This design was run with modified .lib files in place of the original ASAP7 PDK's. Gate delays, capacitances and power were changed (see the excerpt below), so these are not the results of the original ASAP7. The PDK's .lef, .gds and wire RC files are unchanged.

==> src/rtl/pie_encoder_if.sv <==
// Bit-stream handshake between the command builder (master) and the PIE encoder (slave).
//   in_dat  : command bit
//   in_vld  : in_dat valid
//   in_last : in_dat is the final bit of the frame
//   in_rdy  : encoder takes in_dat this cycle when in_vld=1
interface pie_encoder_if;
  logic in_dat;
  logic in_vld;
  logic in_last;
  logic in_rdy;

  modport master (
    output in_dat,
    output in_vld,
    output in_last,
    input  in_rdy
  );

  modport slave (
    input  in_dat,
    input  in_vld,
    input  in_last,
    output in_rdy
  );
endinterface

==> src/rtl/pie_encoder.sv <==
// Gen2 forward-link PIE encoder. Turns a handshaked stream of command bits into a 1-bit
// carrier-enable waveform: delimiter, data-0, RTcal, optional TRcal, then one PIE symbol
// per command bit. Every symbol ends with a PW_TICKS-long low pulse.
//   clk, rst     : clock, synchronous active-high reset
//   start        : begin a frame (sampled only while idle)
//   preamble_sel : latched on start; 1 = preamble (with TRcal), 0 = frame-sync
//   bits         : command bit stream (slave side of pie_encoder_if)
//   tx_mod       : 1 = full carrier, 0 = attenuated
//   busy         : frame in progress
//   done         : one-cycle pulse, frame completed normally
//   underrun     : one-cycle pulse, frame aborted for lack of a bit
module pie_encoder #(
  parameter int unsigned TARI_TICKS  = 8,
  parameter int unsigned DATA1_TICKS = 14,
  parameter int unsigned PW_TICKS    = 4,
  parameter int unsigned DELIM_TICKS = 6,
  parameter int unsigned TRCAL_TICKS = 40
) (
  input  logic          clk,
  input  logic          rst,
  input  logic          start,
  input  logic          preamble_sel,
  pie_encoder_if.slave  bits,
  output logic          tx_mod,
  output logic          busy,
  output logic          done,
  output logic          underrun
);

  localparam int unsigned RtcalTicks = TARI_TICKS + DATA1_TICKS;
  localparam int unsigned MaxCal     = (RtcalTicks > TRCAL_TICKS) ? RtcalTicks : TRCAL_TICKS;
  localparam int unsigned MaxLen     = (MaxCal > DELIM_TICKS) ? MaxCal : DELIM_TICKS;
  localparam int unsigned CntW       = $clog2(MaxLen) + 1;

  localparam logic [CntW-1:0] LenTari  = CntW'(TARI_TICKS);
  localparam logic [CntW-1:0] LenData1 = CntW'(DATA1_TICKS);
  localparam logic [CntW-1:0] LenRtcal = CntW'(RtcalTicks);
  localparam logic [CntW-1:0] LenTrcal = CntW'(TRCAL_TICKS);
  localparam logic [CntW-1:0] LenDelim = CntW'(DELIM_TICKS);
  localparam logic [CntW-1:0] LenPw    = CntW'(PW_TICKS);
  localparam logic [CntW-1:0] CntOne   = CntW'(1);

  typedef enum logic [2:0] {
    StIdle,
    StDelim,
    StData0,
    StRtcal,
    StTrcal,
    StData
  } state_e;

  state_e          state_q, state_d;
  logic [CntW-1:0] cnt_q, cnt_d;     // tick index within the current symbol
  logic [CntW-1:0] len_q, len_d;     // length of the current symbol
  logic            pre_q, pre_d;
  logic            last_q, last_d;   // current data symbol carries in_last
  logic            in_rdy_q, in_rdy_d;
  logic            tx_mod_q, tx_mod_d;
  logic            busy_q, busy_d;
  logic            done_q, done_d;
  logic            underrun_q, underrun_d;

  logic            final_tick;
  logic            final_tick_d;
  logic            fetch;

  // Next-state logic.
  always_comb begin
    state_d    = state_q;
    cnt_d      = cnt_q;
    len_d      = len_q;
    pre_d      = pre_q;
    last_d     = last_q;
    done_d     = 1'b0;
    underrun_d = 1'b0;
    fetch      = 1'b0;
    final_tick = (cnt_q == (len_q - CntOne));

    if (state_q == StIdle) begin
      if (start) begin
        state_d = StDelim;
        cnt_d   = '0;
        len_d   = LenDelim;
        pre_d   = preamble_sel;
      end
    end else if (!final_tick) begin
      cnt_d = cnt_q + CntOne;
    end else begin
      cnt_d = '0;
      unique case (state_q)
        StDelim: begin
          state_d = StData0;
          len_d   = LenTari;
        end
        StData0: begin
          state_d = StRtcal;
          len_d   = LenRtcal;
        end
        StRtcal: begin
          if (pre_q) begin
            state_d = StTrcal;
            len_d   = LenTrcal;
          end else begin
            fetch = 1'b1;
          end
        end
        StTrcal: fetch = 1'b1;
        StData: begin
          if (last_q) begin
            state_d = StIdle;
            done_d  = 1'b1;
          end else begin
            fetch = 1'b1;
          end
        end
        default: state_d = StIdle;
      endcase
    end

    // fetch coincides with in_rdy_q being high; a missing bit aborts the frame.
    if (fetch) begin
      if (bits.in_vld) begin
        state_d = StData;
        len_d   = bits.in_dat ? LenData1 : LenTari;
        last_d  = bits.in_last;
      end else begin
        state_d    = StIdle;
        underrun_d = 1'b1;
      end
    end
  end

  // Registered outputs are decoded from the next state so they line up with the counter.
  always_comb begin
    final_tick_d = (cnt_d == (len_d - CntOne));
    in_rdy_d     = final_tick_d && (((state_d == StRtcal) && !pre_d) ||
                                    (state_d == StTrcal) ||
                                    ((state_d == StData) && !last_d));
    busy_d       = (state_d != StIdle);
    unique case (state_d)
      StIdle:  tx_mod_d = 1'b1;
      StDelim: tx_mod_d = 1'b0;
      default: tx_mod_d = (cnt_d < (len_d - LenPw));
    endcase
  end

  always_ff @(posedge clk) begin
    if (rst) begin
      state_q    <= StIdle;
      cnt_q      <= '0;
      len_q      <= LenDelim;
      pre_q      <= 1'b0;
      last_q     <= 1'b0;
      in_rdy_q   <= 1'b0;
      tx_mod_q   <= 1'b1;
      busy_q     <= 1'b0;
      done_q     <= 1'b0;
      underrun_q <= 1'b0;
    end else begin
      state_q    <= state_d;
      cnt_q      <= cnt_d;
      len_q      <= len_d;
      pre_q      <= pre_d;
      last_q     <= last_d;
      in_rdy_q   <= in_rdy_d;
      tx_mod_q   <= tx_mod_d;
      busy_q     <= busy_d;
      done_q     <= done_d;
      underrun_q <= underrun_d;
    end
  end

  assign bits.in_rdy = in_rdy_q;
  assign tx_mod      = tx_mod_q;
  assign busy        = busy_q;
  assign done        = done_q;
  assign underrun    = underrun_q;

endmodule

==> src/flat_wrapper.sv <==
// flat-port wrapper written by rule: the top's interface ports become plain ports
module pie_encoder_flat 
#(
  parameter int unsigned TARI_TICKS  = 8,
  parameter int unsigned DATA1_TICKS = 14,
  parameter int unsigned PW_TICKS    = 4,
  parameter int unsigned DELIM_TICKS = 6,
  parameter int unsigned TRCAL_TICKS = 40
)
  (clk, rst, start, preamble_sel, tx_mod, busy, done, underrun, bits_in_dat, bits_in_vld, bits_in_last, bits_in_rdy);
  pie_encoder_if bits_i ();
  input  logic clk;
  input  logic rst;
  input  logic start;
  input  logic preamble_sel;
  output logic tx_mod;
  output logic busy;
  output logic done;
  output logic underrun;
  input wire logic [$bits(bits_i.in_dat)-1:0] bits_in_dat;
  input wire logic [$bits(bits_i.in_vld)-1:0] bits_in_vld;
  input wire logic [$bits(bits_i.in_last)-1:0] bits_in_last;
  output wire logic [$bits(bits_i.in_rdy)-1:0] bits_in_rdy;
  assign bits_i.in_dat = bits_in_dat;
  assign bits_i.in_vld = bits_in_vld;
  assign bits_i.in_last = bits_in_last;
  assign bits_in_rdy = bits_i.in_rdy;
  pie_encoder #(.TARI_TICKS(TARI_TICKS), .DATA1_TICKS(DATA1_TICKS), .PW_TICKS(PW_TICKS), .DELIM_TICKS(DELIM_TICKS), .TRCAL_TICKS(TRCAL_TICKS)) u_core (.clk(clk), .rst(rst), .start(start), .preamble_sel(preamble_sel), .bits(bits_i), .tx_mod(tx_mod), .busy(busy), .done(done), .underrun(underrun));
endmodule
==> config.mk <==
export PLATFORM = asap7
export DESIGN_NAME = pie_encoder_flat
export DESIGN_NICKNAME = d
export VERILOG_FILES = /design/src/rtl/pie_encoder_if.sv /design/src/rtl/pie_encoder.sv /design/src/flat_wrapper.sv
export SDC_FILE = /design/constraint.sdc
export NUM_CORES = 1
export LEC_CHECK = 0
export BUFFER_PORTS_ARGS = -buffer_cell BUFx4_ASAP7_75t_R
export CAP_MARGIN = 0
export CORE_MARGIN = 3
export CORE_UTILIZATION = 46
export CORNER = TC
export DETAILED_ROUTE_END_ITERATION = 16
export GPL_TIMING_DRIVEN = 1
export PLACE_DENSITY = 0.65
export RECOVER_POWER = 100
export SLEW_MARGIN = 30
export SYNTH_ARGS = -nofsm -noshare
export SYNTH_HDL_FRONTEND = slang
export SYNTH_SLANG_ARGS = --single-unit
export TC_NLDM_LIB_FILES = /design/modified/asap7sc7p5t_AO_RVT_TT_nldm_211120.lib /design/modified/asap7sc7p5t_INVBUF_RVT_TT_nldm_220122.lib /design/modified/asap7sc7p5t_OA_RVT_TT_nldm_211120.lib /design/modified/asap7sc7p5t_SIMPLE_RVT_TT_nldm_211120.lib /design/modified/asap7sc7p5t_SEQ_RVT_TT_nldm_220123.lib
export TNS_END_PERCENT = 5
==> constraint.sdc <==
# times in ps, capacitances in fF
create_clock -name clk -period 560 [get_ports clk]
set_clock_uncertainty 20 [all_clocks]
set_input_delay 84 -clock clk [delete_from_list [all_inputs] [get_ports clk]]
set_output_delay 84 -clock clk [all_outputs]
set_load 10 [all_outputs]
==> asap7_excerpts/config.mk <==
# Excerpt of asap7/config.mk
# A value set with ?= is a default, which the design's own settings replace.
export DONT_USE_CELLS          = *x1p*_ASAP7* *xp*_ASAP7*
export DONT_USE_CELLS          += SDF* ICG*
export IO_PLACER_H             ?= M4
export IO_PLACER_V             ?= M5
export PLACE_DENSITY ?= 0.60
export MIN_ROUTING_LAYER       ?= M2
export MIN_CLK_ROUTING_LAYER   ?= M4
export MAX_ROUTING_LAYER       ?= M7
==> asap7_excerpts/tech.lef <==
# Excerpt of asap7/lef/asap7_tech_1x_201209.lef
LAYER M1
  TYPE ROUTING ;
  DIRECTION VERTICAL ;
  PITCH 0.036 ;
  WIDTH 0.018 ;
END M1
LAYER M2
  TYPE ROUTING ;
  DIRECTION HORIZONTAL ;
  WIDTH 0.018 ;
  PITCH 0.045 0.036 ;
END M2
LAYER M3
  TYPE ROUTING ;
  DIRECTION VERTICAL ;
  PITCH 0.036 ;
  WIDTH 0.018 ;
END M3
LAYER M4
  TYPE ROUTING ;
  DIRECTION HORIZONTAL ;
  PITCH 0.048 ;
  WIDTH 0.024 ;
END M4
LAYER M5
  TYPE ROUTING ;
  DIRECTION VERTICAL ;
  PITCH 0.048 ;
  WIDTH 0.024 ;
END M5
LAYER M6
  TYPE ROUTING ;
  DIRECTION HORIZONTAL ;
  PITCH 0.064 ;
  WIDTH 0.032 ;
END M6
LAYER M7
  TYPE ROUTING ;
  DIRECTION VERTICAL ;
  PITCH 0.064 ;
  WIDTH 0.032 ;
  TYPE ROUTING ;
  DIRECTION VERTICAL ;
END M7
# Excerpt of asap7/lef/asap7sc7p5t_28_R_1x_220121a.lef
SITE asap7sc7p5t
  CLASS CORE ;
  SIZE 0.054 BY 0.270 ;
END asap7sc7p5t
==> asap7_excerpts/setRC.tcl <==
# Excerpt of asap7/setRC.tcl
# kohm/um and fF/um, for estimates until the routed wires are extracted.
set_layer_rc -layer M2 -resistance 4.62311E-02 -capacitance 1.84542E-01
set_layer_rc -layer M3 -resistance 3.63251E-02 -capacitance 1.53955E-01
set_layer_rc -layer M4 -resistance 2.03083E-02 -capacitance 1.89434E-01
set_layer_rc -layer M5 -resistance 1.93005E-02 -capacitance 1.71593E-01
set_layer_rc -layer M6 -resistance 1.18619E-02 -capacitance 1.76146E-01
set_layer_rc -layer M7 -resistance 1.25311E-02 -capacitance 1.47030E-01
set_wire_rc -signal -resistance 3.23151E-02 -capacitance 1.73323E-01
set_wire_rc -clock -resistance 5.13971E-02 -capacitance 1.44549E-01
==> asap7_excerpts/modified/cells.lib <==
/* Modified .lib (not the original ASAP7 values) */
/* Excerpt of the modified library that the flow read. Cells: for some kinds of gate, the type with
   the most instances after synthesis of the first run. Some cells of the worst setup path after
   synthesis of the first run are included. Some of that path's arcs have their delay table, with
   only the index points near the path's slews and loads. Where several tables fit an arc's edges,
   the slowest sets its delay; tables that set no delay on this path are left out. Further tables
   are examples, with their first few index points only. All files have the units and conditions of
   the first. Other cells, attributes and tables are omitted. */
/* /design/modified/asap7sc7p5t_AO_RVT_TT_nldm_211120.lib (modified) */
library (asap7sc7p5t_AO_RVT_TT_nldm_211120) {
  delay_model : table_lookup;
  capacitive_load_unit (1,ff);
  leakage_power_unit : "1pW";
  time_unit : "1ps";
  voltage_unit : "1V";
  nom_voltage : 0.7;
  lu_table_template (delay_template_7x7_x1) {
    variable_1 : input_net_transition;
    variable_2 : total_output_net_capacitance;
  }
  cell (AO21x1_ASAP7_75t_R) {
    area : 0.08748;
    leakage_power () {
      value : 139.533;
    }
    pin (Y) {
      direction : output;
      function : "(A1 * A2) + (B)";
    }
    pin (A1) {
      direction : input;
      capacitance : 0.845158;
      rise_capacitance : 0.845158;
      fall_capacitance : 0.832168;
    }
    pin (A2) {
      direction : input;
      capacitance : 0.86643;
      rise_capacitance : 0.86643;
      fall_capacitance : 0.865807;
    }
    pin (B) {
      direction : input;
      capacitance : 0.86752;
      rise_capacitance : 0.858055;
      fall_capacitance : 0.86752;
    }
  }
  cell (AOI211x1_ASAP7_75t_R) {
    area : 0.17496;
    pin (Y) {
      direction : output;
      function : "(!A1 * !B * !C) + (!A2 * !B * !C)";
      timing () {
        related_pin : "B";
        timing_sense : negative_unate;
        timing_type : combinational;
        when : "(!A1 * A2 * !C)";
        cell_rise (delay_template_7x7_x1) {
          index_1 ("5, 10, 20, 40");
          index_2 ("0.72, 1.44, 2.88");
          values ( \
            "10.106, 13.4143, 19.9538", \
            "11.0801, 14.4098, 20.9792", \
            "13.0205, 16.3873, 22.9565", \
            "15.7512, 19.7867, 26.9031" \
          );
        }
      }
    }
    pin (A1) {
      direction : input;
      capacitance : 1.24846;
      rise_capacitance : 1.23631;
      fall_capacitance : 1.24846;
    }
    pin (A2) {
      direction : input;
      capacitance : 1.37569;
      rise_capacitance : 1.3517;
      fall_capacitance : 1.37569;
    }
    pin (B) {
      direction : input;
      capacitance : 1.33862;
      rise_capacitance : 1.31778;
      fall_capacitance : 1.33862;
    }
    pin (C) {
      direction : input;
      capacitance : 1.46557;
      rise_capacitance : 1.46557;
      fall_capacitance : 1.46454;
    }
  }
}
/* /design/modified/asap7sc7p5t_INVBUF_RVT_TT_nldm_220122.lib (modified) */
library (asap7sc7p5t_INVBUF_RVT_TT_nldm_211120) {
  lu_table_template (delay_template_7x7_x1) {
    variable_1 : input_net_transition;
    variable_2 : total_output_net_capacitance;
  }
  cell (BUFx2_ASAP7_75t_R) {
    area : 0.0729;
    leakage_power () {
      value : 129.605;
    }
    pin (Y) {
      direction : output;
      function : "A";
    }
    pin (A) {
      direction : input;
      capacitance : 0.619764;
      rise_capacitance : 0.619764;
      fall_capacitance : 0.619707;
    }
  }
  cell (BUFx6f_ASAP7_75t_R) {
    area : 0.1458;
    pin (Y) {
      direction : output;
      function : "A";
      timing () {
        related_pin : "A";
        timing_sense : positive_unate;
        timing_type : combinational;
        cell_fall (delay_template_7x7_x1) {
          index_1 ("5, 10, 20");
          index_2 ("5.76, 11.52");
          values ( \
            "11.5868, 13.993", \
            "12.7592, 15.1703", \
            "15.0265, 17.4379" \
          );
        }
      }
    }
    pin (A) {
      direction : input;
      capacitance : 1.39533;
      rise_capacitance : 1.39396;
      fall_capacitance : 1.39533;
    }
  }
  cell (INVx1_ASAP7_75t_R) {
    area : 0.04374;
    leakage_power () {
      value : 39.3923;
    }
    pin (Y) {
      direction : output;
      function : "!A";
      timing () {
        related_pin : "A";
        timing_sense : negative_unate;
        timing_type : combinational;
        cell_rise (delay_template_7x7_x1) {
          index_1 ("5, 10");
          index_2 ("0.72, 1.44");
          values ( \
            "6.49272, 9.25077", \
            "8.1774, 10.9189" \
          );
        }
      }
    }
    pin (A) {
      direction : input;
      capacitance : 0.824504;
      rise_capacitance : 0.824504;
      fall_capacitance : 0.824131;
    }
  }
}
/* /design/modified/asap7sc7p5t_OA_RVT_TT_nldm_211120.lib (modified) */
library (asap7sc7p5t_OA_RVT_TT_nldm_211120) {
  lu_table_template (delay_template_7x7_x1) {
    variable_1 : input_net_transition;
    variable_2 : total_output_net_capacitance;
  }
  cell (OA211x2_ASAP7_75t_R) {
    area : 0.11664;
    pin (Y) {
      direction : output;
      function : "(A1 * B * C) + (A2 * B * C)";
      timing () {
        related_pin : "B";
        timing_sense : positive_unate;
        timing_type : combinational;
        when : "(A1 * A2 * C)";
        cell_fall (delay_template_7x7_x1) {
          index_1 ("10, 20");
          index_2 ("2.88, 5.76, 11.52");
          values ( \
            "31.0674, 35.9239, 44.0583", \
            "33.5608, 38.4503, 46.5923" \
          );
        }
      }
    }
    pin (A1) {
      direction : input;
      capacitance : 0.507616;
      rise_capacitance : 0.502448;
      fall_capacitance : 0.507616;
    }
    pin (A2) {
      direction : input;
      capacitance : 0.537584;
      rise_capacitance : 0.537317;
      fall_capacitance : 0.537584;
    }
    pin (B) {
      direction : input;
      capacitance : 0.409564;
      rise_capacitance : 0.409564;
      fall_capacitance : 0.403051;
    }
    pin (C) {
      direction : input;
      capacitance : 0.420632;
      rise_capacitance : 0.420632;
      fall_capacitance : 0.41169;
    }
  }
  cell (OA21x2_ASAP7_75t_R) {
    area : 0.10206;
    leakage_power () {
      value : 144.036;
    }
    pin (Y) {
      direction : output;
      function : "(A1 * B) + (A2 * B)";
    }
    pin (A1) {
      direction : input;
      capacitance : 0.576871;
      rise_capacitance : 0.569031;
      fall_capacitance : 0.576871;
    }
    pin (A2) {
      direction : input;
      capacitance : 0.608287;
      rise_capacitance : 0.607281;
      fall_capacitance : 0.608287;
    }
    pin (B) {
      direction : input;
      capacitance : 0.59556;
      rise_capacitance : 0.59556;
      fall_capacitance : 0.587715;
    }
  }
}
/* /design/modified/asap7sc7p5t_SIMPLE_RVT_TT_nldm_211120.lib (modified) */
library (asap7sc7p5t_SIMPLE_RVT_TT_nldm_211120) {
  lu_table_template (delay_template_7x7_x1) {
    variable_1 : input_net_transition;
    variable_2 : total_output_net_capacitance;
  }
  power_lut_template (power_template_7x7_x1) {
    variable_1 : input_transition_time;
    variable_2 : total_output_net_capacitance;
  }
  cell (AND2x2_ASAP7_75t_R) {
    area : 0.08748;
    leakage_power () {
      value : 98.8588;
    }
    pin (Y) {
      direction : output;
      function : "(A * B)";
      internal_power () {
        related_pin : "B";
        rise_power (power_template_7x7_x1) {
          index_1 ("5, 10");
          index_2 ("1.44, 2.88");
          values ( \
            "0.190856, 0.199496", \
            "0.187169, 0.195715" \
          );
        }
      }
    }
    pin (A) {
      direction : input;
      capacitance : 0.63799;
      rise_capacitance : 0.63799;
      fall_capacitance : 0.620536;
    }
    pin (B) {
      direction : input;
      capacitance : 0.694745;
      rise_capacitance : 0.694353;
      fall_capacitance : 0.694745;
    }
  }
  cell (AND3x1_ASAP7_75t_R) {
    area : 0.08748;
    pin (Y) {
      direction : output;
      function : "(A * B * C)";
      timing () {
        related_pin : "C";
        timing_sense : positive_unate;
        timing_type : combinational;
        cell_rise (delay_template_7x7_x1) {
          index_1 ("80, 160");
          index_2 ("1.44, 2.88");
          values ( \
            "23.8634, 28.1283", \
            "28.0234, 32.3997" \
          );
        }
      }
    }
    pin (A) {
      direction : input;
      capacitance : 0.778477;
      rise_capacitance : 0.777615;
      fall_capacitance : 0.778477;
    }
    pin (B) {
      direction : input;
      capacitance : 0.72998;
      rise_capacitance : 0.72998;
      fall_capacitance : 0.714253;
    }
    pin (C) {
      direction : input;
      capacitance : 0.729023;
      rise_capacitance : 0.729023;
      fall_capacitance : 0.711846;
    }
  }
  cell (MAJx2_ASAP7_75t_R) {
    area : 0.13122;
    leakage_power () {
      value : 171.078;
    }
    pin (Y) {
      direction : output;
      function : "(A * B) + (A * C) + (B * C)";
      timing () {
        related_pin : "A";
        timing_sense : positive_unate;
        timing_type : combinational;
        cell_rise (delay_template_7x7_x1) {
          index_1 ("5, 10, 20");
          index_2 ("1.44, 2.88, 5.76");
          values ( \
            "12.4297, 14.6353, 18.3803", \
            "13.2758, 15.477, 19.2218", \
            "15.1312, 17.3238, 21.0681" \
          );
        }
      }
    }
    pin (A) {
      direction : input;
      capacitance : 0.585666;
      rise_capacitance : 0.585309;
      fall_capacitance : 0.585666;
    }
    pin (B) {
      direction : input;
      capacitance : 1.10516;
      rise_capacitance : 1.09639;
      fall_capacitance : 1.10516;
    }
    pin (C) {
      direction : input;
      capacitance : 0.93983;
      rise_capacitance : 0.93983;
      fall_capacitance : 0.939014;
    }
  }
  cell (NAND2x1_ASAP7_75t_R) {
    area : 0.08748;
    leakage_power () {
      value : 72.076;
    }
    pin (Y) {
      direction : output;
      function : "(!A) + (!B)";
      timing () {
        related_pin : "A";
        timing_sense : negative_unate;
        timing_type : combinational;
        cell_rise (delay_template_7x7_x1) {
          index_1 ("5, 10");
          index_2 ("0.72, 1.44, 2.88");
          values ( \
            "6.01872, 7.73795, 11.0912", \
            "7.01365, 8.78932, 12.1314" \
          );
        }
      }
    }
    pin (A) {
      direction : input;
      capacitance : 1.37635;
      rise_capacitance : 1.37635;
      fall_capacitance : 1.32602;
    }
    pin (B) {
      direction : input;
      capacitance : 1.37656;
      rise_capacitance : 1.37449;
      fall_capacitance : 1.37656;
    }
  }
  cell (NOR2x1_ASAP7_75t_R) {
    area : 0.08748;
    leakage_power () {
      value : 84.5247;
    }
    pin (Y) {
      direction : output;
      function : "(!A * !B)";
      timing () {
        related_pin : "A";
        timing_sense : negative_unate;
        timing_type : combinational;
        cell_rise (delay_template_7x7_x1) {
          index_1 ("5, 10");
          index_2 ("0.72, 1.44");
          values ( \
            "5.7926, 7.54369", \
            "6.73104, 8.49596" \
          );
        }
      }
      internal_power () {
        related_pin : "B";
        rise_power (power_template_7x7_x1) {
          index_1 ("5, 10");
          index_2 ("0.72, 1.44");
          values ( \
            "0.374053, 0.381384", \
            "0.362194, 0.373474" \
          );
        }
      }
    }
    pin (A) {
      direction : input;
      capacitance : 1.17159;
      rise_capacitance : 1.12758;
      fall_capacitance : 1.17159;
    }
    pin (B) {
      direction : input;
      capacitance : 1.1901;
      rise_capacitance : 1.1901;
      fall_capacitance : 1.18721;
    }
  }
  cell (OR2x2_ASAP7_75t_R) {
    area : 0.08748;
    leakage_power () {
      value : 156.193;
    }
    pin (Y) {
      direction : output;
      function : "(A) + (B)";
      timing () {
        related_pin : "A";
        timing_sense : positive_unate;
        timing_type : combinational;
        cell_rise (delay_template_7x7_x1) {
          index_1 ("10, 20, 40");
          index_2 ("1.44, 2.88");
          values ( \
            "17.1966, 20.0729", \
            "20.054, 22.8931", \
            "25.0659, 27.9371" \
          );
        }
      }
    }
    pin (A) {
      direction : input;
      capacitance : 0.577657;
      rise_capacitance : 0.564822;
      fall_capacitance : 0.577657;
    }
    pin (B) {
      direction : input;
      capacitance : 0.593671;
      rise_capacitance : 0.593671;
      fall_capacitance : 0.592297;
    }
  }
  cell (XNOR2x2_ASAP7_75t_R) {
    area : 0.16038;
    leakage_power () {
      value : 281.479;
    }
    pin (Y) {
      direction : output;
      function : "(A * B) + (!A * !B)";
    }
    pin (A) {
      direction : input;
      capacitance : 1.12828;
      rise_capacitance : 1.12334;
      fall_capacitance : 1.12828;
    }
    pin (B) {
      direction : input;
      capacitance : 1.0908;
      rise_capacitance : 1.0908;
      fall_capacitance : 0.969493;
    }
  }
  cell (XOR2x2_ASAP7_75t_R) {
    area : 0.16038;
    pin (Y) {
      direction : output;
      function : "(A * !B) + (!A * B)";
      timing () {
        related_pin : "B";
        timing_sense : positive_unate;
        timing_type : combinational;
        when : "!A";
        cell_fall (delay_template_7x7_x1) {
          index_1 ("40, 80, 160");
          index_2 ("1.44, 2.88");
          values ( \
            "36.2564, 39.9967", \
            "44.1542, 48.0996", \
            "55.9213, 60.1373" \
          );
        }
      }
    }
    pin (A) {
      direction : input;
      capacitance : 1.06817;
      rise_capacitance : 0.973411;
      fall_capacitance : 1.06817;
    }
    pin (B) {
      direction : input;
      capacitance : 1.12756;
      rise_capacitance : 1.12756;
      fall_capacitance : 1.11863;
    }
  }
}
/* /design/modified/asap7sc7p5t_SEQ_RVT_TT_nldm_220123.lib (modified) */
library (asap7sc7p5t_SEQ_RVT_TT_nldm_220123) {
  lu_table_template (delay_template_7x7) {
    variable_1 : input_net_transition;
    variable_2 : total_output_net_capacitance;
  }
  power_lut_template (passive_power_template_7x1) {
    variable_1 : input_transition_time;
  }
  cell (DFFHQNx1_ASAP7_75t_R) {
    area : 0.2916;
    leakage_power () {
      value : 163.113;
    }
    pin (QN) {
      direction : output;
      function : "IQN";
      timing () {
        related_pin : "CLK";
        timing_sense : non_unate;
        timing_type : rising_edge;
        cell_fall (delay_template_7x7) {
          index_1 ("5, 10, 20");
          index_2 ("2.88, 5.76");
          values ( \
            "58.9449, 71.3712", \
            "60.6831, 73.1098", \
            "63.9543, 76.3841" \
          );
        }
      }
    }
    pin (CLK) {
      direction : input;
      capacitance : 0.564936;
      rise_capacitance : 0.564616;
      fall_capacitance : 0.564936;
      internal_power () {
        when : "(!D * !QN)";
        fall_power (passive_power_template_7x1) {
          index_1 ("5, 10");
          values ( \
            "0.872232, 0.867016" \
          );
        }
      }
    }
    pin (D) {
      direction : input;
      capacitance : 0.664998;
      rise_capacitance : 0.664998;
      fall_capacitance : 0.66129;
    }
    ff (IQN,IQNN) {
      clocked_on : "CLK";
      next_state : "!D";
    }
  }
}
(results with the modified .lib)
# The excerpt's cells in the synthesized netlist of the first run

Instances and area:

| cell type        | count | area of all instances (um^2) |
|---|---|---|
| INVx1            | 25    | 1.094 |
| DFFHQNx1         | 24    | 6.998 |
| NOR2x1           | 22    | 1.925 |
| AND2x2           | 20    | 1.750 |
| NAND2x1          | 15    | 1.312 |
| AND3x1           | 14    | 1.225 |
| AO21x1           | 13    | 1.137 |
| OA21x2           | 11    | 1.123 |
| OR2x2            | 11    | 0.962 |
| XNOR2x2          | 8     | 1.283 |
| XOR2x2           | 7     | 1.123 |
| BUFx2            | 7     | 0.510 |
| OA211x2          | 6     | 0.700 |
| AOI211x1         | 4     | 0.700 |
| BUFx6f           | 2     | 0.292 |
| MAJx2            | 1     | 0.131 |
| other types (20) | 55    | 6.794 |
| all cells        | 245   | 29.058 |

# Worst setup path after synthesis of the first run, arc by arc

Ideal clock, no wire load.

Path kind: register to register
Clock arrival at the launching flip-flop: 0.0 ps

Arcs:

| cell type | timing arc | edge in and out | slew at the input (ps) | fanout | load (fF) | cell delay (ps) |
|---|---|---|---|---|---|---|
| DFFHQNx1  | CLK -> QN  | rise -> fall    | 0.0                    | 5      | 5.03      | 66.5 |
| XOR2x2    | B -> Y     | fall -> fall    | 48.5                   | 1      | 1.76      | 38.8 |
| XNOR2x1   | B -> Y     | fall -> fall    | 14.0                   | 1      | 0.40      | 20.1 |
| OA211x2   | B -> Y     | fall -> fall    | 10.3                   | 3      | 3.86      | 32.8 |
| AND3x1    | C -> Y     | fall -> fall    | 18.0                   | 1      | 1.40      | 14.3 |
| BUFx6f    | A -> Y     | fall -> fall    | 8.3                    | 8      | 7.10      | 12.9 |
| AOI211x1  | A1 -> Y    | fall -> rise    | 8.2                    | 9      | 8.34      | 45.4 |
| AND3x1    | C -> Y     | rise -> rise    | 88.6                   | 1      | 1.47      | 24.4 |
| AOI211x1  | C -> Y     | rise -> fall    | 13.0                   | 2      | 1.29      | 9.5 |
| AO221x1   | A2 -> Y    | fall -> fall    | 34.1                   | 2      | 1.70      | 31.5 |
| AO21x2    | A2 -> Y    | fall -> fall    | 14.7                   | 5      | 3.33      | 24.0 |
| AND5x1    | C -> Y     | fall -> fall    | 13.8                   | 1      | 0.65      | 15.4 |
| OR4x1     | D -> Y     | fall -> fall    | 5.7                    | 1      | 1.34      | 33.9 |
| AOI211x1  | B -> Y     | fall -> rise    | 15.5                   | 1      | 0.56      | 11.4 |
| OR2x2     | A -> Y     | rise -> rise    | 14.0                   | 1      | 0.66      | 16.8 |

Data arrival time: 397.7 ps
Required time: 525.9 ps
Path slack: 128.2 ps

(results with the modified .lib)
==> summary.txt, run 1 <==
HOLD PATH
------------------------------------------------------------------------------------
Worst hold-check path type ............................................ input port to flip-flop

CLOCKING
------------------------------------------------------------------------------------
Number of buffers added by the clock tree synthesis step ..............            3
Clock latency of the later-clocked register in the worst-skew pair ....        35 ps
CTS tree ..............................................................        built
Clock tree sinks ......................................................           24
Clock transition at path regs .........................................        33 ps
Hold buffer count at CTS ..............................................            0
Clock H-tree levels ...................................................            1
Number of buffers inserted by post-CTS setup repair ...................            0
CTS Root Cell ......................................................... BUFx2_ASAP7_75t_R
Max Buffers Root-to-Sink ..............................................            2
Post-cts repair resize count ..........................................            0

LAYOUT
------------------------------------------------------------------------------------
Fill cell total of the finished layout ................................          334
Number of standard cells in the layout, taps in and fillers out .......          307
Layout cell share with drive strength beyond 1 ........................        0.335
Area growth from synthesis to final layout ............................        7.23%
Multi-input logic area ................................................    20.0 um^2
Antenna cell count ....................................................            0
Leading registers by flop count ....................................... u_core.cnt_q: 7 flops, u_core.len_q: 7 flops, u_core.state_q: 3 flops
Final Core Density ....................................................        0.523
Most common library cell in the layout ignoring fill and taps ......... INVx1_ASAP7_75t_R
Sequential cell area ..................................................    7.00 um^2
Most frequent cells in the layout ..................................... INVx1_ASAP7_75t_R (25), DFFHQNx1_ASAP7_75t_R (24), NOR2x1_ASAP7_75t_R (22), AND2x2_ASAP7_75t_R (20), NAND2x1_ASAP7_75t_R (15)
Finished layout cell area .............................................    31.2 um^2
# nets final ..........................................................          259

SYNTHESIS
------------------------------------------------------------------------------------
Seq/Total Area, Yosys .................................................        0.241
Mean cell area of the mapped netlist ..................................   0.119 um^2
Nets in the synthesized netlist .......................................          252
Synthesized instance count ............................................          245
Netlist cell types ....................................................           36
Synthesis-stage register bit count ....................................           24
Top FF cell, synth .................................................... DFFHQNx1_ASAP7_75t_R
Share of flip-flops with an asynchronous set or reset after synthesis .            0
YS warnings ...........................................................            1
Post-synthesis instance area ..........................................    29.1 um^2

DRT
------------------------------------------------------------------------------------
Number of remaining DRC errors ........................................            0
Routed wire length ....................................................       573 um
Length of routed M4 wiring ............................................        59 um
Detailed router's first-iteration violation count .....................           28
Avg WL per Cell .......................................................      1.87 um
Via-per-instance ratio ................................................         6.92
Pre-antenna DRT Iters .................................................            4
M2 wire length ........................................................       242 um
Vias after detailed routing ...........................................         2124
Antenna-violating nets left ...........................................            0
Amount of wire on M3 after detailed routing ...........................       260 um
Top metal layer carrying routed signals ...............................           M5

FLOORPLANNING
------------------------------------------------------------------------------------
Die area ..............................................................     195 um^2
Floorplan row count ...................................................           28
Vertical die dimension ................................................      13.9 um
Standard cell core area ...............................................    59.6 um^2
Horizontal die dimension ..............................................      13.9 um
Number of primary I/O pins ............................................           12
Starting density of the core ..........................................        0.488

GRT
------------------------------------------------------------------------------------
Pin count of the biggest net entering global routing ..................           18
GRT Overall Usage .....................................................       0.0353
Total gr overflow .....................................................            0
First-pass GRT wire length ............................................       913 um
Vias in the first global route ........................................         1809

POWER AND IR DROP
------------------------------------------------------------------------------------
Pwr Density ........................................................... 4570 nW/um^2
Internal power ........................................................       106 uW
Proportion of total power due to net switching ........................        0.254
Fraction of power consumed by sequential logic ........................        0.564
Combinational share of power ..........................................        0.203
Worst-case vdd ir drop ................................................      1.38 mV
Pleak .................................................................    0.0273 uW
Switching power .......................................................      36.2 uW
Clock Power Share .....................................................        0.234

CRITICAL PATH
------------------------------------------------------------------------------------
Crit Path Category .................................................... flip-flop to flip-flop
Worst setup SP type ...................................................    flip-flop
CP Data Arrival Time ..................................................       493 ps
Top cell family by delay on the critical path ......................... simple AND/OR/NAND/NOR gates
Highest cell delay on the worst timing path ...........................        86 ps
Critical path data required time ......................................       563 ps
Largest fanout on the critical path ...................................           17
Worst Path Buf+Inv ....................................................            0
Cell at the slowest stage of the critical path ........................ DFFHQNx1_ASAP7_75t_R
Cells traversed along the worst timing path ........................... AND4x1, AND3x1, XNOR2x1, AND3x1, AO32x1, OAI21x1, AND3x1, NAND2x1, XNOR2x2, AO21x1, XNOR2x2, AND5x1
Cell mode on critical path ............................................ AND3x1_ASAP7_75t_R
Critical Path Sink Type ...............................................    flip-flop

STA
------------------------------------------------------------------------------------
Transition time at the pin with the least slew margin .................       103 ps
Setup violators final .................................................            0
Max Slew Vio Count ....................................................            0
Final Hold Fails ......................................................            0
Setup tns final .......................................................         0 ps
Worst slew slack as a fraction of its limit ...........................        0.680
Max Freq ..............................................................     2.04 GHz
Min cycle time layout .................................................       491 ps
Crit share post-route .................................................        0.876
RSZ-0062 raised after global routing ..................................           no

FLOW RUN
------------------------------------------------------------------------------------
Number of max-capacitance violations reported .........................            0

PLACED DESIGN
------------------------------------------------------------------------------------
Port Buf Inserts ......................................................           11
Number of instances in the placed design ..............................          303
DP Area ...............................................................    31.0 um^2
Gpl congestion ........................................................        0.538
Detail Placement HPWL .................................................       451 um

RUN STATUS
------------------------------------------------------------------------------------
Outcome ............................................................... finished clean

==> cell usage after synthesis, types with 3 or more instances <==
cell type | count | area, um^2
AND2x2_ASAP7_75t_R | 20 | 1.75
AOI21x1_ASAP7_75t_R | 4 | 0.467
INVx1_ASAP7_75t_R | 25 | 1.09
AND3x1_ASAP7_75t_R | 14 | 1.22
AO21x1_ASAP7_75t_R | 13 | 1.14
OA21x2_ASAP7_75t_R | 11 | 1.12
AND4x1_ASAP7_75t_R | 5 | 0.510
XOR2x2_ASAP7_75t_R | 7 | 1.12
OR3x1_ASAP7_75t_R | 8 | 0.700
AND5x1_ASAP7_75t_R | 3 | 0.350
AO221x1_ASAP7_75t_R | 4 | 0.583
XNOR2x2_ASAP7_75t_R | 8 | 1.28
DFFHQNx1_ASAP7_75t_R | 24 | 7.00
OR2x2_ASAP7_75t_R | 11 | 0.962
OA211x2_ASAP7_75t_R | 6 | 0.700
NOR2x1_ASAP7_75t_R | 22 | 1.92
BUFx2_ASAP7_75t_R | 7 | 0.510
AO32x1_ASAP7_75t_R | 5 | 0.583
OAI21x1_ASAP7_75t_R | 5 | 0.583
NAND2x1_ASAP7_75t_R | 15 | 1.31
XNOR2x1_ASAP7_75t_R | 3 | 0.525
AO22x1_ASAP7_75t_R | 3 | 0.394
AOI211x1_ASAP7_75t_R | 4 | 0.700
==> through the flow <==
step | hold WS (ps) | setup slack [ps] | power (uW)
2_1_floorplan | 42.1 | 128 | 108
6_report | 42.5 | 69.3 | 143
5_1_grt | 41.9 | 53.7 | 145
3_3_place_gp | 48.8 | 74.9 | 113
4_1_cts | 42.6 | 72.7 | 143
3_5_place_dp | 48.4 | 74.2 | 113
==> power groups by stage <==
stage / registers, uW / logic (uW) / clock network (uW)
5_1_grt: 80.4 / 30.0 / 34.8
3_5_place_dp: 83.7 / 29.4 / 0
2_1_floorplan: 83.3 / 25.1 / 0
3_3_place_gp: 83.8 / 29.5 / 0
4_1_cts: 80.3 / 29.4 / 33.6
6_report: 80.3 / 28.9 / 33.3
==> path summary, 6_finish.rpt <==
check,from,to,slack [ps],cells past startpoint
worst min register to register,u_core.last_q,u_core.done,45,2
worst min-delay path,rst,u_core.state_q[1],42,2
worst max-delay path,u_core.len_q[0],u_core.bits.in_rdy,69,12
worst max register to register,u_core.len_q[0],u_core.bits.in_rdy,69,12
==> cell families (layout without fill, tap and decap cells) <==
logic type	count (synthesis)	after routing	share of synthesized area
AO/OA/AOI/OAI	61	61	0.250
XOR/XNOR	18	18	0.101
flip-flops	24	24	0.241
adder cells (fa/ha/maj)	1	1	0.00452
AND/OR/NAND/NOR	105	105	0.332
buffers and inverters	36	42	0.0712
==> routing by layer <==
layer,vias to the layer above,global-route usage
M5,0,0.00719
M6,0,0
M3,104,0.0639
M2,1151,0.0862
M7,-,0
M1,857,-
M4,12,0.0133
==> cell type report <==
type / instances / area share
Clock buffer: 4 / 0.0108
Inverter: 25 / 0.0351
Multi-Input combinational cell: 185 / 0.641
Sequential cell: 24 / 0.225
Tap cell: 56 / 0.0524
Timing Repair Buffer: 13 / 0.0365
Note: power is estimated with default switching activity, not from simulation.
==> inputs of run 2 (changes only) <==
--- a/config.mk
+++ b/config.mk
@@ -5,14 +5,16 @@
 export SDC_FILE = /design/constraint.sdc
 export NUM_CORES = 1
 export LEC_CHECK = 0
+export ABC_AREA = 1
 export BUFFER_PORTS_ARGS = -buffer_cell BUFx4_ASAP7_75t_R
 export CAP_MARGIN = 0
 export CORE_MARGIN = 3
-export CORE_UTILIZATION = 46
+export CORE_UTILIZATION = 60
 export CORNER = TC
 export DETAILED_ROUTE_END_ITERATION = 16
+export GPL_ROUTABILITY_DRIVEN = 0
 export GPL_TIMING_DRIVEN = 1
-export PLACE_DENSITY = 0.65
+export PLACE_DENSITY = 0.8
 export RECOVER_POWER = 100
 export SLEW_MARGIN = 30
 export SYNTH_ARGS = -nofsm -noshare
(results with the modified .lib)
==> run 2 against run 1 <==
Combinational power barely moved. Critical path depth increased by 4. Worst setup slack better by 16 ps. Flip-flop and latch count unchanged. Non-clock buffer count fell by 2. Power down 1.9%. Count of clock-buffer cells in the layout decreased by 1. Clock power shrank 9.9%. Design area increased by 32%. Worst hold slack got worse by 7.3 ps. Die area increased by 2.7%. Critical endpoint unchanged. Largest cell class unchanged. Largest power group unchanged.
==> summary.txt, run 2 <==
SYNTHESIS
------------------------------------------------------------------------------------
Post-synthesis instance area ..........................................    39.7 um^2   was 29.1 um^2
Share of flip-flops with an asynchronous set or reset after synthesis .            0   unchanged
Netlist cell types ....................................................           31   was 36
Most frequent cells after synthesis ................................... NOR2x1_ASAP7_75t_R (75), NAND2x1_ASAP7_75t_R (47), INVx1_ASAP7_75t_R (46)   was INVx1_ASAP7_75t_R (25), DFFHQNx1_ASAP7_75t_R (24), NOR2x1_ASAP7_75t_R (22)
Top FF cell, synth .................................................... DFFHQNx1_ASAP7_75t_R   unchanged
Cell type contributing the most total cell area after synthesis ....... DFFHQNx1_ASAP7_75t_R   unchanged
Share of the synthesized area in the top cell type ....................        0.176   was 0.241
Seq/Total Area, Yosys .................................................        0.176   was 0.241
Synthesized instance count ............................................          360   was 245
Largest cells by area after synthesis ................................. DFFHQNx1_ASAP7_75t_R (18%), NOR2x1_ASAP7_75t_R (17%), NAND2x1_ASAP7_75t_R (10%), OAI21x1_ASAP7_75t_R (9.7%), INVx1_ASAP7_75t_R (5.1%)   was DFFHQNx1_ASAP7_75t_R (24%), NOR2x1_ASAP7_75t_R (6.6%), AND2x2_ASAP7_75t_R (6.0%), NAND2x1_ASAP7_75t_R (4.5%), XNOR2x2_ASAP7_75t_R (4.4%)
Nets in the synthesized netlist .......................................          367   was 252
Mean cell area of the mapped netlist ..................................   0.110 um^2   was 0.119 um^2
Cell with the most instances after synthesis .......................... NOR2x1_ASAP7_75t_R   was INVx1_ASAP7_75t_R
YS warnings ...........................................................            1   unchanged
Synthesis-stage register bit count ....................................           24   unchanged

PLACED DESIGN
------------------------------------------------------------------------------------
Port Buf Inserts ......................................................           11   unchanged
DP Area ...............................................................    41.6 um^2   was 31.0 um^2
Detail Placement HPWL .................................................       595 um   was 451 um
Number of instances in the placed design ..............................          418   was 303

CRITICAL PATH
------------------------------------------------------------------------------------
Terminus of the critical flop-to-flop path ............................ u_core.bits.in_rdy   unchanged
Length in cells of the worst reg-to-reg path ..........................           16   was 12
Critical Path Sink Type ...............................................    flip-flop   unchanged
Flop-to-flop setup slack ..............................................        85 ps   was 69 ps
Critical path data required time ......................................       564 ps   was 563 ps
Crit Path Category .................................................... flip-flop to flip-flop   unchanged
Startpoint of the worst register-to-register path ..................... u_core.len_q[1]   was u_core.len_q[0]
CP Data Arrival Time ..................................................       479 ps   was 493 ps
Largest fanout on the critical path ...................................           10   was 17
Worst setup SP type ...................................................    flip-flop   unchanged

POWER AND IR DROP
------------------------------------------------------------------------------------
Pleak .................................................................    0.0346 uW   was 0.0273 uW
Worst-case vdd ir drop ................................................      1.16 mV   was 1.38 mV
Pwr Density ........................................................... 3400 nW/um^2   was 4570 nW/um^2

DRT
------------------------------------------------------------------------------------
Length of routed M4 wiring ............................................        65 um   was 59 um
Pre-antenna DRT Iters .................................................            4   unchanged
Detailed router's first-iteration violation count .....................           32   was 28
Vias after detailed routing ...........................................         2682   was 2124
Routed wire length ....................................................       700 um   was 573 um
Number of remaining DRC errors ........................................            0   unchanged
Avg WL per Cell .......................................................      1.66 um   was 1.87 um
Antenna-violating nets left ...........................................            0   unchanged
Amount of wire on M3 after detailed routing ...........................       338 um   was 260 um
Via-per-instance ratio ................................................         6.36   was 6.92
M2 wire length ........................................................       286 um   was 242 um

STA
------------------------------------------------------------------------------------
Min cycle time layout .................................................       475 ps   was 491 ps
RSZ-0062 raised after global routing ..................................           no   unchanged
Max Freq ..............................................................     2.11 GHz   was 2.04 GHz
Transition time at the pin with the least slew margin .................       116 ps   was 103 ps
Crit share post-route .................................................        0.848   was 0.876
Max Slew Vio Count ....................................................            0   unchanged
Setup violators final .................................................            0   unchanged
Final Hold Fails ......................................................            0   unchanged
Setup tns final .......................................................         0 ps   unchanged
Worst slew slack as a fraction of its limit ...........................        0.637   was 0.680

LAYOUT
------------------------------------------------------------------------------------
Number of standard cells in the layout, taps in and fillers out .......          422   was 307
Leading registers by flop count ....................................... u_core.cnt_q: 7 flops, u_core.len_q: 7 flops, u_core.state_q: 3 flops   unchanged
Layout cell share with drive strength beyond 1 ........................        0.190   was 0.335
Area growth from synthesis to final layout ............................        3.38%   was 7.23%
Final Core Density ....................................................        0.648   was 0.523
Antenna cell count ....................................................            0   unchanged
Most common library cell in the layout ignoring fill and taps ......... NOR2x1_ASAP7_75t_R   was INVx1_ASAP7_75t_R
Finished layout cell area .............................................    41.1 um^2   was 31.2 um^2
# nets final ..........................................................          372   was 259
Most frequent cells in the layout ..................................... NOR2x1_ASAP7_75t_R (79), NAND2x1_ASAP7_75t_R (49), INVx1_ASAP7_75t_R (47), OAI21x1_ASAP7_75t_R (33), DFFHQNx1_ASAP7_75t_R (24)   was INVx1_ASAP7_75t_R (25), DFFHQNx1_ASAP7_75t_R (24), NOR2x1_ASAP7_75t_R (22), AND2x2_ASAP7_75t_R (20), NAND2x1_ASAP7_75t_R (15)

CLOCKING
------------------------------------------------------------------------------------
Clock latency of the later-clocked register in the worst-skew pair ....        36 ps   was 35 ps
CTS tree ..............................................................        built   unchanged
Clock transition at path regs .........................................        36 ps   was 33 ps
CTS Root Cell ......................................................... BUFx2_ASAP7_75t_R   unchanged
Number of buffers added by the clock tree synthesis step ..............            3   unchanged
Clock H-tree levels ...................................................            1   unchanged
Post-cts repair resize count ..........................................            0   unchanged
Number of buffers inserted by post-CTS setup repair ...................            0   unchanged
Max Buffers Root-to-Sink ..............................................            2   unchanged
Hold buffer count at CTS ..............................................            0   unchanged
Clock tree sinks ......................................................           24   unchanged

GRT
------------------------------------------------------------------------------------
GRT Overall Usage .....................................................       0.0439   was 0.0353
Total gr overflow .....................................................            0   unchanged
First-pass GRT wire length ............................................      1160 um   was 913 um
Pin count of the biggest net entering global routing ..................           15   was 18
Vias in the first global route ........................................         2469   was 1809

HOLD PATH
------------------------------------------------------------------------------------
Hold_sp ...............................................................          rst   unchanged
Worst-case hold path end point ........................................ u_core.last_q   was u_core.state_q[1]
Worst hold-check path type ............................................ input port to flip-flop   unchanged
Number of cells on the worst hold path ................................            2   unchanged

FLOORPLANNING
------------------------------------------------------------------------------------
Standard cell core area ...............................................    63.4 um^2   was 59.6 um^2
Die area ..............................................................     200 um^2   was 195 um^2
Floorplan row count ...................................................           29   was 28
Vertical die dimension ................................................      14.1 um   was 13.9 um
Number of primary I/O pins ............................................           12   unchanged
Horizontal die dimension ..............................................      14.1 um   was 13.9 um
Starting density of the core ..........................................        0.626   was 0.488

FLOW RUN
------------------------------------------------------------------------------------
Number of max-capacitance violations reported .........................            0   unchanged

RUN STATUS
------------------------------------------------------------------------------------
Outcome ............................................................... finished clean   unchanged

## run 2: worst max path at each step
stage,start,endpoint,slack [ps]
5_1_grt,u_core.len_q[1],u_core.tx_mod,72
4_1_cts,u_core.len_q[1],u_core.tx_mod,143
3_3_place_gp,u_core.len_q[4],u_core.tx_mod,144
2_1_floorplan,u_core.len_q[4],u_core.tx_mod,182
6_report,u_core.len_q[1],u_core.bits.in_rdy,85
3_5_place_dp,u_core.len_q[4],u_core.tx_mod,143
## run 2: final cells by class
| class | instances | area [um^2] |
|---|---|---|
| Timing Repair Buffer | 11 | 0.977 |
| Sequential cell | 24 | 7.00 |
| Tap cell | 58 | 1.69 |
| Clock inverter | 1 | 0.0729 |
| Fill cell | 367 | 22.4 |
| Inverter | 51 | 2.30 |
| Multi-Input combinational cell | 274 | 28.8 |
| Clock buffer | 3 | 0.219 |
## run 2: routing by layer
layer  vias to the layer above  track usage  share of wire
M7                           -            0              0
M5                           0      0.00669          0.014
M3                         110       0.0855           0.48
M4                          16       0.0146          0.093
M1                        1135            -              -
M6                           0            0              0
M2                        1421        0.104           0.41
## run 2: report_power, final
| group | leakage [uW] | switching, uW | internal (uW) |
|---|---|---|---|
| clock | 0.000253 | 20.0 | 10.0 |
| combinational | 0.0306 | 17.7 | 11.4 |
| sequential | 0.00375 | 2.12 | 78.5 |
| total | 0.0346 | 39.8 | 99.9 |
## run 2: cells by family after synthesis
group | share of synthesized area
AO/OA/AOI/OAI | 0.185
flip-flops | 0.176
AND/OR/NAND/NOR | 0.519
buffers and inverters | 0.0833
XOR/XNOR | 0.0367
## run 2: metrics by stage
step	setup slack [ps]	power [uW]	hold slack, ps
2_1_floorplan	182	109	44.3
3_3_place_gp	144	114	50.5
3_5_place_dp	143	114	52.3
4_1_cts	143	141	36.2
5_1_grt	71.6	143	34.4
6_report	85.1	140	35.2
## run 2: critical path, stage by stage, from the launching register on
cell                  delay [ps]
DFFHQNx1_ASAP7_75t_R          97
NAND2x2_ASAP7_75t_R           26
NOR2x1_ASAP7_75t_R            27
INVx1_ASAP7_75t_R             23
NAND3x1_ASAP7_75t_R           11
NAND2x2_ASAP7_75t_R           10
NOR2x1_ASAP7_75t_R            12
NAND3x1_ASAP7_75t_R           43
NOR3x1_ASAP7_75t_R            48
NAND2x2_ASAP7_75t_R           20
OAI21x1_ASAP7_75t_R           27
NOR3x2_ASAP7_75t_R            24
NAND2x2_ASAP7_75t_R           12
XOR2x1_ASAP7_75t_R            28
NOR2x1_ASAP7_75t_R            10
NAND2x1_ASAP7_75t_R            8
NOR2x2_ASAP7_75t_R             6
==> inputs of run 3 (changes only) <==
==> constraint.sdc (replaced) <==
# times in ps, capacitances in fF
create_clock -name clk -period 460 [get_ports clk]
set_clock_uncertainty 20 [all_clocks]
set_input_delay 69 -clock clk [delete_from_list [all_inputs] [get_ports clk]]
set_output_delay 69 -clock clk [all_outputs]
set_load 10 [all_outputs]
(results with the modified .lib)
==> run 3 against run 2 <==
Critical path depth grew 2. Non-clock buffer count grew 5. Utilization grew 1.2 points. Clock power grew 23%. Count of clock-buffer cells in the layout is the same. Maximum frequency grew 11%. Register-to-register slack lost 54 ps. Routed wire length grew 2.1%. Global-route usage grew 0.056 points. Sequential share of layout area shrank 0.31 points. Cell count grew 1.2%. Sequential power grew 20%. Highest routed layer unchanged.
==> summary.txt, run 3 (synthesis results as in run 2) <==
DRT
---------------------------------------------------------------------------------
Avg WL per Cell ....................................................      1.67 um   was 1.66 um
Length of routed M4 wiring .........................................        72 um   was 65 um
Detailed router's first-iteration violation count ..................           41   was 32
Via-per-instance ratio .............................................         6.42   was 6.36
Number of remaining DRC errors .....................................            0   unchanged
Amount of wire on M3 after detailed routing ........................       334 um   was 338 um
Pre-antenna DRT Iters ..............................................            4   unchanged
M2 wire length .....................................................       292 um   was 286 um
Routed wire length .................................................       715 um   was 700 um
Vias after detailed routing ........................................         2742   was 2682
Antenna-violating nets left ........................................            0   unchanged

CRITICAL PATH
---------------------------------------------------------------------------------
CP Data Arrival Time ...............................................       434 ps   was 479 ps
Critical Path Sink Type ............................................    flip-flop   unchanged
Cells traversed along the worst timing path ........................ NAND2x2, NOR2x2, NAND2x1, NOR2x1, OAI21x1, NAND2x1, NAND2x1, NOR2x1, NOR2x1, INVx1, OAI21x1, INVx1, NOR2x1, NOR2x1, XOR2x1, NOR2x1, NAND2x1, NOR2x2   was NAND2x2, NOR2x1, INVx1, NAND3x1, NAND2x2, NOR2x1, NAND3x1, NOR3x1, NAND2x2, OAI21x1, NOR3x2, NAND2x2, XOR2x1, NOR2x1, NAND2x1, NOR2x2
Startpoint of the worst register-to-register path .................. u_core.len_q[0]   was u_core.len_q[1]
Worst setup SP type ................................................    flip-flop   unchanged
Critical path data required time ...................................       465 ps   was 564 ps
Terminus of the critical flop-to-flop path ......................... u_core.bits.in_rdy   unchanged
Launching element of the worst setup path .......................... u_core.len_q[0]   was u_core.len_q[1]
Cell mode on critical path ......................................... NOR2x1_ASAP7_75t_R   was NAND2x2_ASAP7_75t_R
Length in cells of the worst reg-to-reg path .......................           18   was 16
Flop-to-flop setup slack ...........................................        31 ps   was 85 ps
Highest cell delay on the worst timing path ........................        90 ps   was 97 ps
Largest fanout on the critical path ................................           10   unchanged
Crit Path Category ................................................. flip-flop to flip-flop   unchanged
Cell at the slowest stage of the critical path ..................... DFFHQNx1_ASAP7_75t_R   unchanged
Critical Path End .................................................. u_core.bits.in_rdy   unchanged

CLOCKING
---------------------------------------------------------------------------------
Number of buffers inserted by post-CTS setup repair ................            0   unchanged
Max Buffers Root-to-Sink ...........................................            2   unchanged
CTS tree ...........................................................        built   unchanged
Clock latency of the later-clocked register in the worst-skew pair .        36 ps   about the same
Number of buffers added by the clock tree synthesis step ...........            3   unchanged
Post-cts repair resize count .......................................            0   unchanged
Clock H-tree levels ................................................            1   unchanged
Clock transition at path regs ......................................        35 ps   was 36 ps
Hold buffer count at CTS ...........................................            0   unchanged
CTS Root Cell ...................................................... BUFx2_ASAP7_75t_R   unchanged
Clock tree sinks ...................................................           24   unchanged

GRT
---------------------------------------------------------------------------------
Total gr overflow ..................................................            0   unchanged
Vias in the first global route .....................................         2554   was 2469
First-pass GRT wire length .........................................      1170 um   was 1160 um
Routing usage on M2 ................................................        0.104   about the same
M4 track utilization from global routing ...........................       0.0116   was 0.0146
Global routing's busiest layer .....................................           M2   unchanged
Pin count of the biggest net entering global routing ...............           15   unchanged
M3 Usage GRT .......................................................       0.0885   was 0.0855
GRT Overall Usage ..................................................       0.0444   was 0.0439

LAYOUT
---------------------------------------------------------------------------------
Layout cell share with drive strength beyond 1 .....................        0.214   was 0.190
Area growth from synthesis to final layout .........................        5.29%   was 3.38%
Leading registers by flop count .................................... u_core.cnt_q: 7 flops, u_core.len_q: 7 flops, u_core.state_q: 3 flops   unchanged
Most frequent cells in the layout .................................. NOR2x1_ASAP7_75t_R (77), NAND2x1_ASAP7_75t_R (48), INVx1_ASAP7_75t_R (46), OAI21x1_ASAP7_75t_R (33), DFFHQNx1_ASAP7_75t_R (24)   was NOR2x1_ASAP7_75t_R (79), NAND2x1_ASAP7_75t_R (49), INVx1_ASAP7_75t_R (47), OAI21x1_ASAP7_75t_R (33), DFFHQNx1_ASAP7_75t_R (24)
Most common library cell in the layout ignoring fill and taps ...... NOR2x1_ASAP7_75t_R   unchanged
# nets final .......................................................          377   was 372
Antenna cell count .................................................            0   unchanged
Fill cell total of the finished layout .............................          358   was 367
Number of standard cells in the layout, taps in and fillers out ....          427   was 422
Finished layout cell area ..........................................    41.8 um^2   was 41.1 um^2

STA
---------------------------------------------------------------------------------
Setup tns final ....................................................         0 ps   unchanged
Worst slew slack as a fraction of its limit ........................        0.631   was 0.637
Max Freq ...........................................................     2.33 GHz   was 2.11 GHz
Final Hold Fails ...................................................            0   unchanged
Setup violators final ..............................................            0   unchanged
Min cycle time layout ..............................................       429 ps   was 475 ps
RSZ-0062 raised after global routing ...............................           no   unchanged
Crit share post-route ..............................................        0.932   was 0.848
Max Slew Vio Count .................................................            0   unchanged
Transition time at the pin with the least slew margin ..............       118 ps   was 116 ps

PLACED DESIGN
---------------------------------------------------------------------------------
Detail Placement HPWL ..............................................       605 um   was 595 um
Port Buf Inserts ...................................................           11   unchanged
Number of instances in the placed design ...........................          423   was 418
DP Area ............................................................    42.0 um^2   was 41.6 um^2

FLOORPLANNING
---------------------------------------------------------------------------------
Starting density of the core .......................................        0.626   unchanged
Number of primary I/O pins .........................................           12   unchanged
Floorplan row count ................................................           29   unchanged
Die area ...........................................................     200 um^2   unchanged
Horizontal die dimension ...........................................      14.1 um   unchanged
Standard cell core area ............................................    63.4 um^2   unchanged
Vertical die dimension .............................................      14.1 um   unchanged

HOLD PATH
---------------------------------------------------------------------------------
Worst hold-check path type ......................................... input port to flip-flop   unchanged

POWER AND IR DROP
---------------------------------------------------------------------------------
Pleak ..............................................................    0.0358 uW   was 0.0346 uW
Worst-case vdd ir drop .............................................      1.44 mV   was 1.16 mV
Pwr Density ........................................................ 4110 nW/um^2   was 3400 nW/um^2
Total Power Consumption ............................................       172 uW   was 140 uW

RUN STATUS
---------------------------------------------------------------------------------
Outcome ............................................................ finished clean   unchanged

FLOW RUN
---------------------------------------------------------------------------------
Number of max-capacitance violations reported ......................            0   unchanged

run 3: report_power, final:
| part | internal [uW] | switching, uW |
|---|---|---|
| clock network | 12.2 | 24.6 |
| logic | 14.9 | 23.1 |
| registers | 95.6 | 1.52 |
| total | 123 | 49.2 |
run 3: critical path, delay by kind of cell, from the launching register on:
kind	cells	cell delay [ps]
AO/OA/AOI/OAI	2	36
AND/OR/NAND/NOR	13	197
flip-flops	1	90
XOR/XNOR	1	26
buffers and inverters	2	40
run 3: stage by stage:
| step | utilization | hold slack [ps] | worst slack, ps |
|---|---|---|---|
| CTS | 0.667 | 23.1 | 47.3 |
| global route | 0.660 | 21.3 | 18.3 |
| global placement | 0.662 | 50.2 | 57.2 |
| detailed placement | 0.662 | 51.8 | 49.2 |
| finish | 0.660 | 21.5 | 31.4 |
| floorplan | - | 44.3 | 81.8 |
run 3: cell type report:
class,instances,area (um^2),share of cell area
Tap cell,58,1.69,0.0404
Timing Repair Buffer,16,1.41,0.0338
Inverter,51,2.32,0.0554
Multi-Input combinational cell,274,29.1,0.696
Clock buffer,3,0.219,0.00523
Sequential cell,24,7.00,0.167
Clock inverter,1,0.0729,0.00174
run 3: how the worst min path moves through the flow:
stage,end,depth (start not counted),start
floorplan,u_core.last_q,3,u_core.last_q
global placement,u_core.last_q,3,u_core.last_q
detailed placement,u_core.last_q,3,u_core.last_q
CTS,u_core.last_q,2,rst
global route,u_core.last_q,2,rst
finish,u_core.last_q,2,rst
run 3: metal layers:
| metal | part of all wire | vias to the layer above |
|---|---|---|
| M4 | 0.10 | 16 |
| M6 | 0 | 0 |
| M5 | 0.021 | 0 |
| M2 | 0.41 | 1445 |
| M1 | - | 1144 |
| M7 | 0 | - |
| M3 | 0.47 | 137 |
